[src/rtl/wb_uart_arbiter.sv]
`default_nettype none
// ============================================================================
// Module   : wb_uart_arbiter
// Purpose  : Two-master Wishbone arbiter in front of a single UART core, with
//            round-robin grant and locked multi-beat cycles.
//            Optional stalled-strobe bus-error timeout: WB_ARB_TIMEOUT_EN.
// Revision : 1.0 - initial release
// ============================================================================
module wb_uart_arbiter #(
  parameter int TIMEOUT_CYCLES = 1024
) (
  input  logic        i_clk,
  input  logic        i_reset_n,
  input  logic        i_m0_cyc,
  input  logic        i_m0_stb,
  input  logic        i_m0_we,
  input  logic [3:0]  i_m0_sel,
  input  logic [1:0]  i_m0_addr,
  input  logic [31:0] i_m0_data,
  output logic        o_m0_ack,
  output logic        o_m0_err,
  output logic [31:0] o_m0_data,
  input  logic        i_m1_cyc,
  input  logic        i_m1_stb,
  input  logic        i_m1_we,
  input  logic [3:0]  i_m1_sel,
  input  logic [1:0]  i_m1_addr,
  input  logic [31:0] i_m1_data,
  output logic        o_m1_ack,
  output logic        o_m1_err,
  output logic [31:0] o_m1_data,
  output logic        o_s_cyc,
  output logic        o_s_stb,
  output logic        o_s_we,
  output logic [3:0]  o_s_sel,
  output logic [1:0]  o_s_addr,
  output logic [31:0] o_s_data,
  input  logic        i_s_ack,
  input  logic [31:0] i_s_data,
  output logic [1:0]  o_grant
);

  if (TIMEOUT_CYCLES < 1) begin : g_param_check
    $error("wb_uart_arbiter: TIMEOUT_CYCLES must be at least 1");
  end

  typedef enum logic [1:0] {
    IDLE  = 2'd0,
    OWN0  = 2'd1,
    OWN1  = 2'd2,
    DRAIN = 2'd3
  } state_t;

  state_t     state;
  state_t     state_nx;
  logic       last_owner;
  logic       last_owner_nx;
  logic [1:0] grant_nx;
  logic       own0;
  logic       own1;
  logic       timeout_hit;

  assign own0 = (state == OWN0);
  assign own1 = (state == OWN1);

  // Slave request mux: cyc qualifies stb, nothing reaches the slave unless owned
  always_comb begin
    o_s_cyc  = 1'b0;
    o_s_stb  = 1'b0;
    o_s_we   = 1'b0;
    o_s_sel  = 4'd0;
    o_s_addr = 2'd0;
    o_s_data = 32'd0;
    if (own0) begin
      o_s_cyc  = i_m0_cyc;
      o_s_stb  = i_m0_cyc & i_m0_stb;
      o_s_we   = i_m0_we;
      o_s_sel  = i_m0_sel;
      o_s_addr = i_m0_addr;
      o_s_data = i_m0_data;
    end else if (own1) begin
      o_s_cyc  = i_m1_cyc;
      o_s_stb  = i_m1_cyc & i_m1_stb;
      o_s_we   = i_m1_we;
      o_s_sel  = i_m1_sel;
      o_s_addr = i_m1_addr;
      o_s_data = i_m1_data;
    end
  end

  assign o_m0_ack  = own0 & i_s_ack;
  assign o_m1_ack  = own1 & i_s_ack;
  assign o_m0_data = own0 ? i_s_data : 32'd0;
  assign o_m1_data = own1 ? i_s_data : 32'd0;

  always_comb begin
    state_nx      = state;
    last_owner_nx = last_owner;
    case (state)
      IDLE: begin
        if (i_m0_cyc && i_m1_cyc) begin
          state_nx = last_owner ? OWN0 : OWN1;
        end else if (i_m0_cyc) begin
          state_nx = OWN0;
        end else if (i_m1_cyc) begin
          state_nx = OWN1;
        end
      end
      OWN0: begin
        if (!i_m0_cyc) begin
          state_nx = i_m1_cyc ? OWN1 : IDLE;
        end else if (timeout_hit) begin
          state_nx = DRAIN;
        end
      end
      OWN1: begin
        if (!i_m1_cyc) begin
          state_nx = i_m0_cyc ? OWN0 : IDLE;
        end else if (timeout_hit) begin
          state_nx = DRAIN;
        end
      end
      DRAIN: begin
        // last_owner still names the master whose cycle timed out
        if (last_owner) begin
          if (!i_m1_cyc) state_nx = i_m0_cyc ? OWN0 : IDLE;
        end else begin
          if (!i_m0_cyc) state_nx = i_m1_cyc ? OWN1 : IDLE;
        end
      end
      default: state_nx = IDLE;
    endcase
    if (state_nx == OWN0) begin
      last_owner_nx = 1'b0;
    end else if (state_nx == OWN1) begin
      last_owner_nx = 1'b1;
    end
  end

  assign grant_nx = {(state_nx == OWN1), (state_nx == OWN0)};

  always_ff @(posedge i_clk or negedge i_reset_n) begin
    if (!i_reset_n) begin
      state      <= IDLE;
      last_owner <= 1'b1;
      o_grant    <= 2'b00;
    end else begin
      state      <= state_nx;
      last_owner <= last_owner_nx;
      o_grant    <= grant_nx;
    end
  end

`ifdef WB_ARB_TIMEOUT_EN
  localparam int CNT_W = $clog2(TIMEOUT_CYCLES + 1);

  logic [CNT_W-1:0] tmo_cnt;
  logic [1:0]       err_q;
  logic             stalled;

  assign stalled     = o_s_stb & ~i_s_ack;
  assign timeout_hit = stalled && (tmo_cnt == CNT_W'(TIMEOUT_CYCLES - 1));

  // Counts consecutive stalled strobes; any break or owner change restarts it
  always_ff @(posedge i_clk or negedge i_reset_n) begin
    if (!i_reset_n) begin
      tmo_cnt <= '0;
      err_q   <= 2'b00;
    end else begin
      if (!stalled || (state_nx != state)) begin
        tmo_cnt <= '0;
      end else begin
        tmo_cnt <= tmo_cnt + 1'b1;
      end
      err_q <= timeout_hit ? {own1, own0} : 2'b00;
    end
  end

  assign o_m0_err = err_q[0];
  assign o_m1_err = err_q[1];
`else
  assign timeout_hit = 1'b0;
  assign o_m0_err    = 1'b0;
  assign o_m1_err    = 1'b0;
`endif

endmodule
`default_nettype wire

[config.mk]
export PLATFORM = asap7
export DESIGN_NAME = wb_uart_arbiter
export DESIGN_NICKNAME = d
export VERILOG_FILES = /design/src/rtl/wb_uart_arbiter.sv
export SDC_FILE = /design/constraint.sdc
export NUM_CORES = 1
export LEC_CHECK = 0
export ABC_AREA = 0
export BUFFER_PORTS_ARGS = -buffer_cell BUFx2_ASAP7_75t_R
export CAP_MARGIN = 30
export CORE_ASPECT_RATIO = 0.8
export CORE_MARGIN = 1
export CORE_UTILIZATION = 32
export CORNER = WC
export CTS_BUF_LIST = BUFx16f_ASAP7_75t_R
export CTS_CLUSTER_SIZE = 14
export DETAILED_ROUTE_END_ITERATION = 12
export PLACE_DENSITY = 0.85
export SLEW_MARGIN = 10
export SYNTH_ARGS = -nofsm -noshare
export SYNTH_HDL_FRONTEND = slang
export SYNTH_SLANG_ARGS = --single-unit
export TNS_END_PERCENT = 30
[constraint.sdc]
# times in ps, capacitances in fF
create_clock -name i_clk -period 360 [get_ports i_clk]
set_input_delay 18 -clock i_clk [delete_from_list [all_inputs] [get_ports i_clk]]
set_output_delay 18 -clock i_clk [all_outputs]
set_load 1 [all_outputs]
Word-level counts from Yosys, hierarchy flattened
Cells that the tools add are included.
Widths: inputs -> output; s select.
Word-level totals
  output and inout bits: 111
  bits of input ports: 117
  bits in registers: 5
Operators by class
  reductions and logical operators: 3
  equality and inequality tests: 5
  bitwise operators: 4
  mux-type cells: 26
Operators with widths (count)
  $mux 32: 4
  $mux 2: 10
  $mux 1: 9
  $mux 4: 2
  $pmux 2 s4: 1
  $eq 2x2->1 const B: 3
  $and 1x1->1: 4
  $eq 2x1->1 const B: 2
  $logic_not 2->1: 1
  $reduce_bool 2->1: 1
  $logic_and 1x1->1: 1

Depth between registers and ports, before layout
Gate-level depths: netlist (run 1).
  depth after elaboration: 7
  mapped depth: 5
  gate-level depth less buffers: 3

Worst setup path before layout (run 1)
No wires, ideal clock.
  path type: reg2out
  from: register state[1]
  to: output o_s_addr[0]
  setup slack: 82.1 ps
  cell stages (with the launch flop): 6
  path buffers: 2
  data arrival time: 259.9 ps
  cell sequence: DFFASRHQNx1 INVx2 AND2x4 BUFx6f BUFx12f AO22x2
Between the ends
  longest elaborated chain between the ends: 3
  elaborated cells on any way between the ends: 4
RTL lines
  from (decl): RTL line 54  | state_t state;
  from (signal assigned): RTL line 148  | state <= state_nx;
  $eq 2x2->1: RTL line 64  | assign own1 = (state == OWN1);
  $mux 2: RTL line 81  | end else if (own1) begin
  $mux 2 (*): RTL line 74  | if (own0) begin
  to (decl): RTL line 36  | output logic [1:0] o_s_addr,
Every way passes the cells marked *; elsewhere a longest branch is shown, timed or not.

Worst setup path in the final report (run 1)
  from: register state[0]
  to: output o_s_cyc
Between the ends
  longest elaborated chain between the ends: 3
  elaborated cells on any way between the ends: 4
RTL lines
  $eq 2x2->1: RTL line 64
  $mux 1: RTL line 81
  $mux 1 (*): RTL line 74
  to (decl): RTL line 32  | output logic o_s_cyc,
Marked as above.

==> impl_metrics.toml, run 1 <==
[route]
wirelength_microns = 937
dr.pass1.iters = 4
routedWlPerCell_microns = 2.12
route.detailed.drc = 0
route.m4.wl_microns = 219
dr_total_vias = 2843
detail_route.iter0.violations = 36
drt-m2-wl_microns = 280
ant_nets = 0
dr_wl_m3_microns = 358
avgViaCountPerCell = 6.42

[critical_path]
worstSetupPathType = "reg -> out"
critPathMaxFanout = 32
crit_path_start_kind = "flip-flop"
cp_slowest_cell = "DFFASRHQNx1"
worstPathRequired_ps = 342
end_kind = "primary output"
worstPathCellList = "BUFx5 > AND2x2 > AO21x1 > BUFx2"
cp.arrival_ps = 339
cpPeakStageDelay_ps = 108

[pwr]
switching_share_pct = 35.4
pwr-share-comb_pct = 68.3
powerDensity_nw_per_um2 = 5990
power_frac_seq_pct = 7.1
p_switching_uw = 78.4
power.internal_uw = 142
p_leak_uw = 0.507
ir_drop_v = 0.00309
p_clk_share_pct = 24.6

[timing]
tightest_slew_ps = 98.6
maxSlewHeadroom_pct = 69.2
rsz0062_at_grt = "yes"
tns_ps = 0
fin_skew_ps = 0.930
whs_ps = 12.3
min_period_ps = 357
final-max-slew-violation-count = 0
finalSetupViolations = 0
hold_viol = 0
fin_crit_sh_pct = 99.1
max_freq_mhz = 2800

[yosys]
ys_seq_elements = 5
netlist_instances = 171
syn_area_sq_um = 18.8
ys_seq_area_share_pct = 10.1
syn_area_per_cell_sq_um = 0.110
synth_cell_type_count = 22
ys_warn_count = 1

[floorplanning]
pin_count = 228
die_height_microns = 8.85
start_util_pct = 32.6
coreArea_sq_um = 57.6
dieArea_sq_um = 93.4
die_w_microns = 10.6
rows = 25

[finish]
drive_gt1_share_pct = 72.0
fin_util_pct = 64.2
mostFrequentLayoutCells = "231 x BUFx2, 71 x AND3x1, 30 x AO22x2"
area_growth_syn_to_layout_pct = 97.1
diodes = 0
layout_commonest_cell = "BUFx2"
final_nets = 511
fillerInstances = 341

[clocking]
cts.sinks = 5
clock-root-buffer = "BUFx16f"
cts_made_buffers = 3
cts_buffer_depth = 2
clk_pin_slew_worst_paths_ps = 10
cts_tree = "built"
h-tree-depth = 1
clk_latency_ps = 47

[placement]
dp_hpwl_microns = 756
io_buffer_count = 225
place_congestion = 0.624

[run_status]
status = "complete, no violations"

[flow_run]
max-cap-violations = 0

[grt]
grt_first_pass_wirelength_mm = 1.32
grt_usage_pct = 11.0
globalRouteOverflowTotal = 0
grt_start_max_net_pins = 40
grt_pass1_vias = 2658

[worst_hold_path]
worst_hold_path_type = "in -> async"
==> worst max-delay path: cells and delay by family (launching register included) <==
family / cells / cell delay (ps)
AND/OR/NAND/NOR: 1 / 46
flip-flops: 1 / 108
AO/OA/AOI/OAI: 1 / 31
buffers and inverters: 2 / 104
==> power groups by stage <==
stage                     registers, uW  logic, uW  clock network [uW]
after floorplan                    14.9       90.2                   0
after detailed placement           15.8        142                   0
final                              15.6        151                54.5
after CTS                          15.7        145                54.7
after global routing               15.9        158                55.3
after global placement             15.7        141                   0
==> metal layers <==
metal	track usage, %	part of all wire [%]	vias to the layer above
M1	-	-	1082
M4	9.61	23	89
M2	21.2	30	1358
M6	0	0	0
M7	0	0	-
M3	18.2	38	314
M5	5.71	8.2	0
==> logic make-up after synthesis <==
logic type | Yosys count | synth area share, %
AND/OR/NAND/NOR | 81 | 38.6
AO/OA/AOI/OAI | 49 | 35.1
buffers and inverters | 34 | 15.7
flip-flops | 5 | 10.1
other | 2 | 0.467
==> cell type report <==
class / instances / area [sq um] / share of cell area [%]
clock buffers: 3 / 0.962 / 2.60
multi-input cells: 131 / 14.0 / 37.9
well taps: 50 / 1.46 / 3.94
tie cells: 7 / 0.306 / 0.828
flip-flops and latches: 5 / 1.90 / 5.13
repair buffers: 240 / 18.0 / 48.6
inverters: 6 / 0.292 / 0.789
clock inverters: 1 / 0.0437 / 0.118
==> sequential cells by signal, indices dropped and copies added, names as in the netlist <==
register / count
o_grant: 2
state: 2
last_owner: 1
==> what timing repair did <==
item                                    4_1_cts  5_1_grt
setup buffers                                 0        6
hold buffers                                  2        0
endpoints found under the setup margin        3       74
gates cloned                                  0        2
endpoints found under the hold margin         5        0
pin swaps                                     1        0
gates resized for setup                       6        3
==> metrics by stage <==
stage / cells / instance area (sq um) / setup slack, ps / power [uW]
floorplan: 176 / 19.0 / 82.1 / 105
global placement: 429 / 34.8 / 42.4 / 157
detailed placement: 429 / 34.8 / 39.8 / 158
CTS: 435 / 36.1 / 1.32 / 215
global route: 443 / 37.0 / -6.84 / 229
finish: 443 / 37.0 / 3.38 / 221
==> worst paths after layout <==
path                                         from                      to  cells after the start  slack (ps)
setup reg to reg               state[0]$_DFF_PN0_      state[1]$_DFF_PN0_                      4          43
hold / removal                          i_reset_n  last_owner$_DFFE_PN1P_                      3          12
hold reg to reg            last_owner$_DFFE_PN1P_    o_grant[0]$_DFF_PN0_                      2         153
max in group asynchronous               i_reset_n  last_owner$_DFFE_PN1P_                      3         313
setup / recovery               state[0]$_DFF_PN0_                 o_s_cyc                      4           3
min in group i_clk                       i_m1_cyc  last_owner$_DFFE_PN1P_                      2          23
==> cells in the mapped netlist (all sizes together) <==
master / instances / area [sq um]
INV: 6 / 0.292
AND4: 2 / 0.204
OA21: 3 / 0.306
NOR2: 2 / 0.175
AND3: 71 / 6.21
AOI211: 1 / 0.175
BUF: 28 / 2.65
OA211: 1 / 0.117
AND2: 3 / 0.379
TIELO: 1 / 0.0437
AO22: 39 / 5.55
OR3: 3 / 0.262
TIEHI: 1 / 0.0437
DFFASRHQN: 5 / 1.90
AO21: 5 / 0.437
No activity file was read; power rests on OpenSTA's default activity.
==> inputs of run 2 (changes only) <==
--- a/config.mk
+++ b/config.mk
@@ -12,7 +12,7 @@
 export CORE_MARGIN = 1
 export CORE_UTILIZATION = 32
 export CORNER = WC
-export CTS_BUF_LIST = BUFx16f_ASAP7_75t_R
+export CTS_BUF_LIST = BUFx4_ASAP7_75t_R
 export CTS_CLUSTER_SIZE = 14
 export DETAILED_ROUTE_END_ITERATION = 12
 export PLACE_DENSITY = 0.85
==> impl_metrics.toml, run 2 (same netlist as run 1, synthesis figures left out) <==
[clocking]
clk_pin_slew_worst_paths_ps = 17
cts_made_buffers = 3
clk_latency_ps = 64
cts.sinks = 5
cts_buffer_depth = 2
cts_tree = "built"
h-tree-depth = 1
clock-root-buffer = "BUFx4"

[floorplanning]
start_util_pct = 32.6
die_w_microns = 10.6
coreArea_sq_um = 57.6
die_height_microns = 8.85
pin_count = 228
dieArea_sq_um = 93.4
rows = 25

[route]
dr_total_vias = 2947
dr.pass1.iters = 4
routedWlPerCell_microns = 2.19
avgViaCountPerCell = 6.62
route.detailed.drc = 0
detail_route.iter0.violations = 63
ant_nets = 0
wirelength_microns = 974

[pwr]
finalPower_uw = 205
p_leak_uw = 0.574
powerDensity_nw_per_um2 = 5370
ir_drop_v = 0.00178

[finish]
mostFrequentLayoutCells = "145 x BUFx2, 88 x BUFx3, 71 x AND3x1"
fin_area_sq_um = 38.2
diodes = 0
area_growth_syn_to_layout_pct = 104
layout.cells.non_filler = 445
drive_gt1_share_pct = 72.7
fillerInstances = 330
final_nets = 513
reg_top3 = "o_grant x2, state x2, last_owner x1"
layout_commonest_cell = "BUFx2"

[run_status]
violations = "negative setup slack"
status = "finished, violations left"

[critical_path]
crit_path_start_kind = "flip-flop"
rrSetupSlack_ps = 41
cp.arrival_ps = 359
reg2reg_from = "state[1]$_DFF_PN0_"
rr_worst_depth = 4
worstPathRequired_ps = 342
rr_endpoint = "o_grant[1]$_DFF_PN0_"
worstSetupPathType = "reg -> out"
critPathMaxFanout = 32
end_kind = "primary output"

[worst_hold_path]
min_path_cells = 2
hp-start = "i_m1_cyc"
worst_hold_path_type = "in -> reg"
min_to = "last_owner$_DFFE_PN1P_"

[timing]
max_freq_mhz = 2650
fin_crit_sh_pct = 105
hold_viol = 0
min_period_ps = 377
fin_skew_ps = 1.29
whs_ps = 3.14
setup_ws_ps = -16.8
tightest_slew_ps = 99.1
finalSetupViolations = 88
rsz0062_at_grt = "yes"
maxSlewHeadroom_pct = 69.0
final-max-slew-violation-count = 0

[grt]
grt_first_pass_wirelength_mm = 1.42
grt_pass1_vias = 2746
grt_usage_pct = 11.9
grt_start_max_net_pins = 40
globalRouteOverflowTotal = 0

[placement]
placed_area_sq_um = 34.8
place_congestion = 0.624
dp_cells = 429
dp_hpwl_microns = 756
io_buffer_count = 225
pre_cts_ws_ps = 39.8

[flow_run]
max-cap-violations = 0
run 2: final cells by class:
cell class | count | area, sq um | area share (%)
timing repair buffer | 241 | 19.6 | 51.3
multi-input combinational | 132 | 14.2 | 37.3
sequential | 5 | 1.90 | 4.96
tap | 50 | 1.46 | 3.82
clock buffer | 4 | 0.408 | 1.07
tie | 7 | 0.306 | 0.801
inverter | 6 | 0.292 | 0.763
run 2: worst max-delay path by stage:
stage	from	end	slack [ps]	cells after the start
CTS	state[0]$_DFF_PN0_	o_s_cyc	-14	4
global route	state[0]$_DFF_PN0_	o_s_stb	-24	5
global placement	state[1]$_DFF_PN0_	o_grant[1]$_DFF_PN0_	42	4
finish	state[0]$_DFF_PN0_	o_s_cyc	-17	4
detailed placement	state[1]$_DFF_PN0_	o_grant[1]$_DFF_PN0_	40	4
floorplan	state[1]$_DFF_PN0_	o_s_addr[0]	82	5
run 2: timing repair:
| action | CTS | global route |
|---|---|---|
| endpoints found under the setup margin | 74 | 107 |
| gates cloned | 3 | 0 |
| hold buffers | 3 | 0 |
| pin swaps | 62 | 8 |
| setup buffers | 6 | 0 |
| gates resized for setup | 93 | 7 |
| endpoints found under the hold margin | 5 | 0 |
run 2: metrics by stage:
step	setup TNS, ps	utilization [%]
after floorplan	0	-
after global placement	0	60.4
final	-467	66.4
after global routing	-1243	66.4
after CTS	-260	66.2
after detailed placement	0	60.4
run 2: where the power goes:
part	switching [uW]	internal [uW]
registers	2.40	13.2
clock network	5.68	15.4
logic	69.1	98.6
total	77.2	127
run 2: per-layer routing:
layer	routed length (microns)	GRT usage, %	vias up	part of all wire (%)
M5	76	5.12	0	7.8
M1	-	-	1087	-
M3	393	20.8	328	40
M4	211	9.52	96	22
M7	0	0	-	0
M6	0	0	0	0
M2	292	23.4	1436	30
run 2: critical path, stage by stage (launching register included):
cell	delay [ps]
DFFASRHQNx1	110
BUFx5	72
AND2x2	46
AO21x1	31
BUFx2	31
==> inputs of run 3 (changes only) <==
--- a/config.mk
+++ b/config.mk
@@ -9,10 +9,8 @@
 export BUFFER_PORTS_ARGS = -buffer_cell BUFx2_ASAP7_75t_R
 export CAP_MARGIN = 30
 export CORE_ASPECT_RATIO = 0.8
-export CORE_MARGIN = 1
 export CORE_UTILIZATION = 32
 export CORNER = WC
-export CTS_BUF_LIST = BUFx4_ASAP7_75t_R
 export CTS_CLUSTER_SIZE = 14
 export DETAILED_ROUTE_END_ITERATION = 12
 export PLACE_DENSITY = 0.85
==> impl_metrics.toml, run 3 (same netlist as run 1, synthesis figures left out) <==
[finish]
reg_top3 = "o_grant x2, state x2, last_owner x1"
mostFrequentLayoutCells = "166 x BUFx2, 71 x AND3x1, 69 x BUFx3"
final_nets = 512
fillerInstances = 331
layout_commonest_cell = "BUFx2"
drive_gt1_share_pct = 72.6
area_growth_syn_to_layout_pct = 101
diodes = 0

[timing]
tightest_slew_ps = 97.9
fin_crit_sh_pct = 100
final-max-slew-violation-count = 0
min_period_ps = 362
rsz0062_at_grt = "yes"
maxSlewHeadroom_pct = 69.4
tns_ps = -1.76
fin_skew_ps = 2.95
hold_viol = 0
setup_ws_ps = -1.76
finalSetupViolations = 1
max_freq_mhz = 2760

[pwr]
powerDensity_nw_per_um2 = 5160
switching_share_pct = 39.2
p_leak_uw = 0.555
ir_drop_v = 0.00162
power.internal_uw = 118
finalPower_uw = 195
pwr-share-comb_pct = 84.8
p_switching_uw = 76.4
p_clk_share_pct = 7.2
power_frac_seq_pct = 8.0

[clocking]
cts.sinks = 5
h-tree-depth = 1
clk_pin_slew_worst_paths_ps = 20
cts_buffer_depth = 2
cts_tree = "built"
clk_latency_ps = 53
cts_made_buffers = 3
clock-root-buffer = "BUFx2"

[route]
detail_route.iter0.violations = 61
route.detailed.drc = 0
dr_total_vias = 2933
avgViaCountPerCell = 6.61
wirelength_microns = 961
dr.pass1.iters = 4
ant_nets = 0
routedWlPerCell_microns = 2.16

[flow_run]
max-cap-violations = 0

[floorplanning]
rows = 25
die_w_microns = 10.6
start_util_pct = 32.6
pin_count = 228
dieArea_sq_um = 93.4
die_height_microns = 8.85
coreArea_sq_um = 57.6

[run_status]
status = "finished, violations left"
violations = "negative setup slack"

[placement]
io_buffer_count = 225
place_congestion = 0.624
dp_hpwl_microns = 756

[grt]
grt_pass1_vias = 2740
grt_first_pass_wirelength_mm = 1.39
grt_usage_pct = 11.6
globalRouteOverflowTotal = 0
grt_start_max_net_pins = 40

[worst_hold_path]
worst_hold_path_type = "in -> async"

[critical_path]
worstPathRequired_ps = 342
crit_path_start_kind = "flip-flop"
cp.arrival_ps = 344
end_kind = "primary output"
worstSetupPathType = "reg -> out"
critPathMaxFanout = 32
run 3: cell types whose count changed in the layout (fill, tap and decap cells not counted), sizes merged:
cell and delta:
BUF -1
run 3: area by class of cell:
| cell class | instances | area [sq um] | share of cell area, % |
|---|---|---|---|
| tie | 7 | 0.306 | 0.811 |
| tap | 50 | 1.46 | 3.86 |
| sequential | 5 | 1.90 | 5.02 |
| clock buffer | 4 | 0.292 | 0.772 |
| timing repair buffer | 240 | 19.3 | 51.0 |
| inverter | 6 | 0.292 | 0.772 |
| multi-input combinational | 132 | 14.2 | 37.7 |
run 3: critical path, stage by stage, from the launching register on:
cell and delay [ps]:
DFFASRHQNx1 110, BUFx5 72, AND2x2 46, AO21x1 31
BUFx2 31
run 3: repair_timing:
item | CTS | global route
resized for setup | 12 | 70
hold endpoints to repair | 5 | 0
endpoints found under the setup margin | 45 | 105
hold buffers | 2 | 0
gates cloned | 3 | 0
pin swaps | 1 | 54
setup buffers | 6 | 0
run 3: worst paths after layout:
kind | startpoint | end | slack, ps | cells after the start
hold reg to reg | last_owner$_DFFE_PN1P_ | o_grant[0]$_DFF_PN0_ | 153 | 2
min in group i_clk | i_m1_cyc | last_owner$_DFFE_PN1P_ | 14 | 2
hold / removal | i_reset_n | last_owner$_DFFE_PN1P_ | 3 | 3
setup / recovery | state[0]$_DFF_PN0_ | o_s_cyc | -2 | 4
setup reg to reg | state[1]$_DFF_PN0_ | o_grant[1]$_DFF_PN0_ | 41 | 4
max in group asynchronous | i_reset_n | last_owner$_DFFE_PN1P_ | 323 | 3
run 3: routing by layer:
metal	share of wire, %	routed length, microns	vias to the layer above	track usage, %
M7	0	0	-	0
M6	0	0	0	0
M4	23	220	104	9.79
M5	7.6	73	0	5.30
M2	29	282	1405	22.7
M1	-	-	1085	-
M3	40	384	339	19.5
run 3: per-stage QoR:
step                setup slack [ps]  hold WS, ps  cells  instance area (sq um)  util, %
finish                         -1.76         2.57    444                   37.8     65.6
global route                   -12.4         3.29    444                   37.8     65.6
CTS                            -3.51         4.66    444                   36.7     63.6
detailed placement              39.8         15.8    429                   34.8     60.4
global placement                42.4         14.7    429                   34.8     60.4
floorplan                       82.1        -24.8    176                   19.0        -
run 3: power groups by stage:
stage	clock network [uW]	logic (uW)	registers (uW)
2_1_floorplan	0	90.2	14.9
3_3_place_gp	0	141	15.7
3_5_place_dp	0	142	15.8
4_1_cts	14.1	156	15.6
5_1_grt	14.8	172	15.9
6_report	14.1	165	15.6
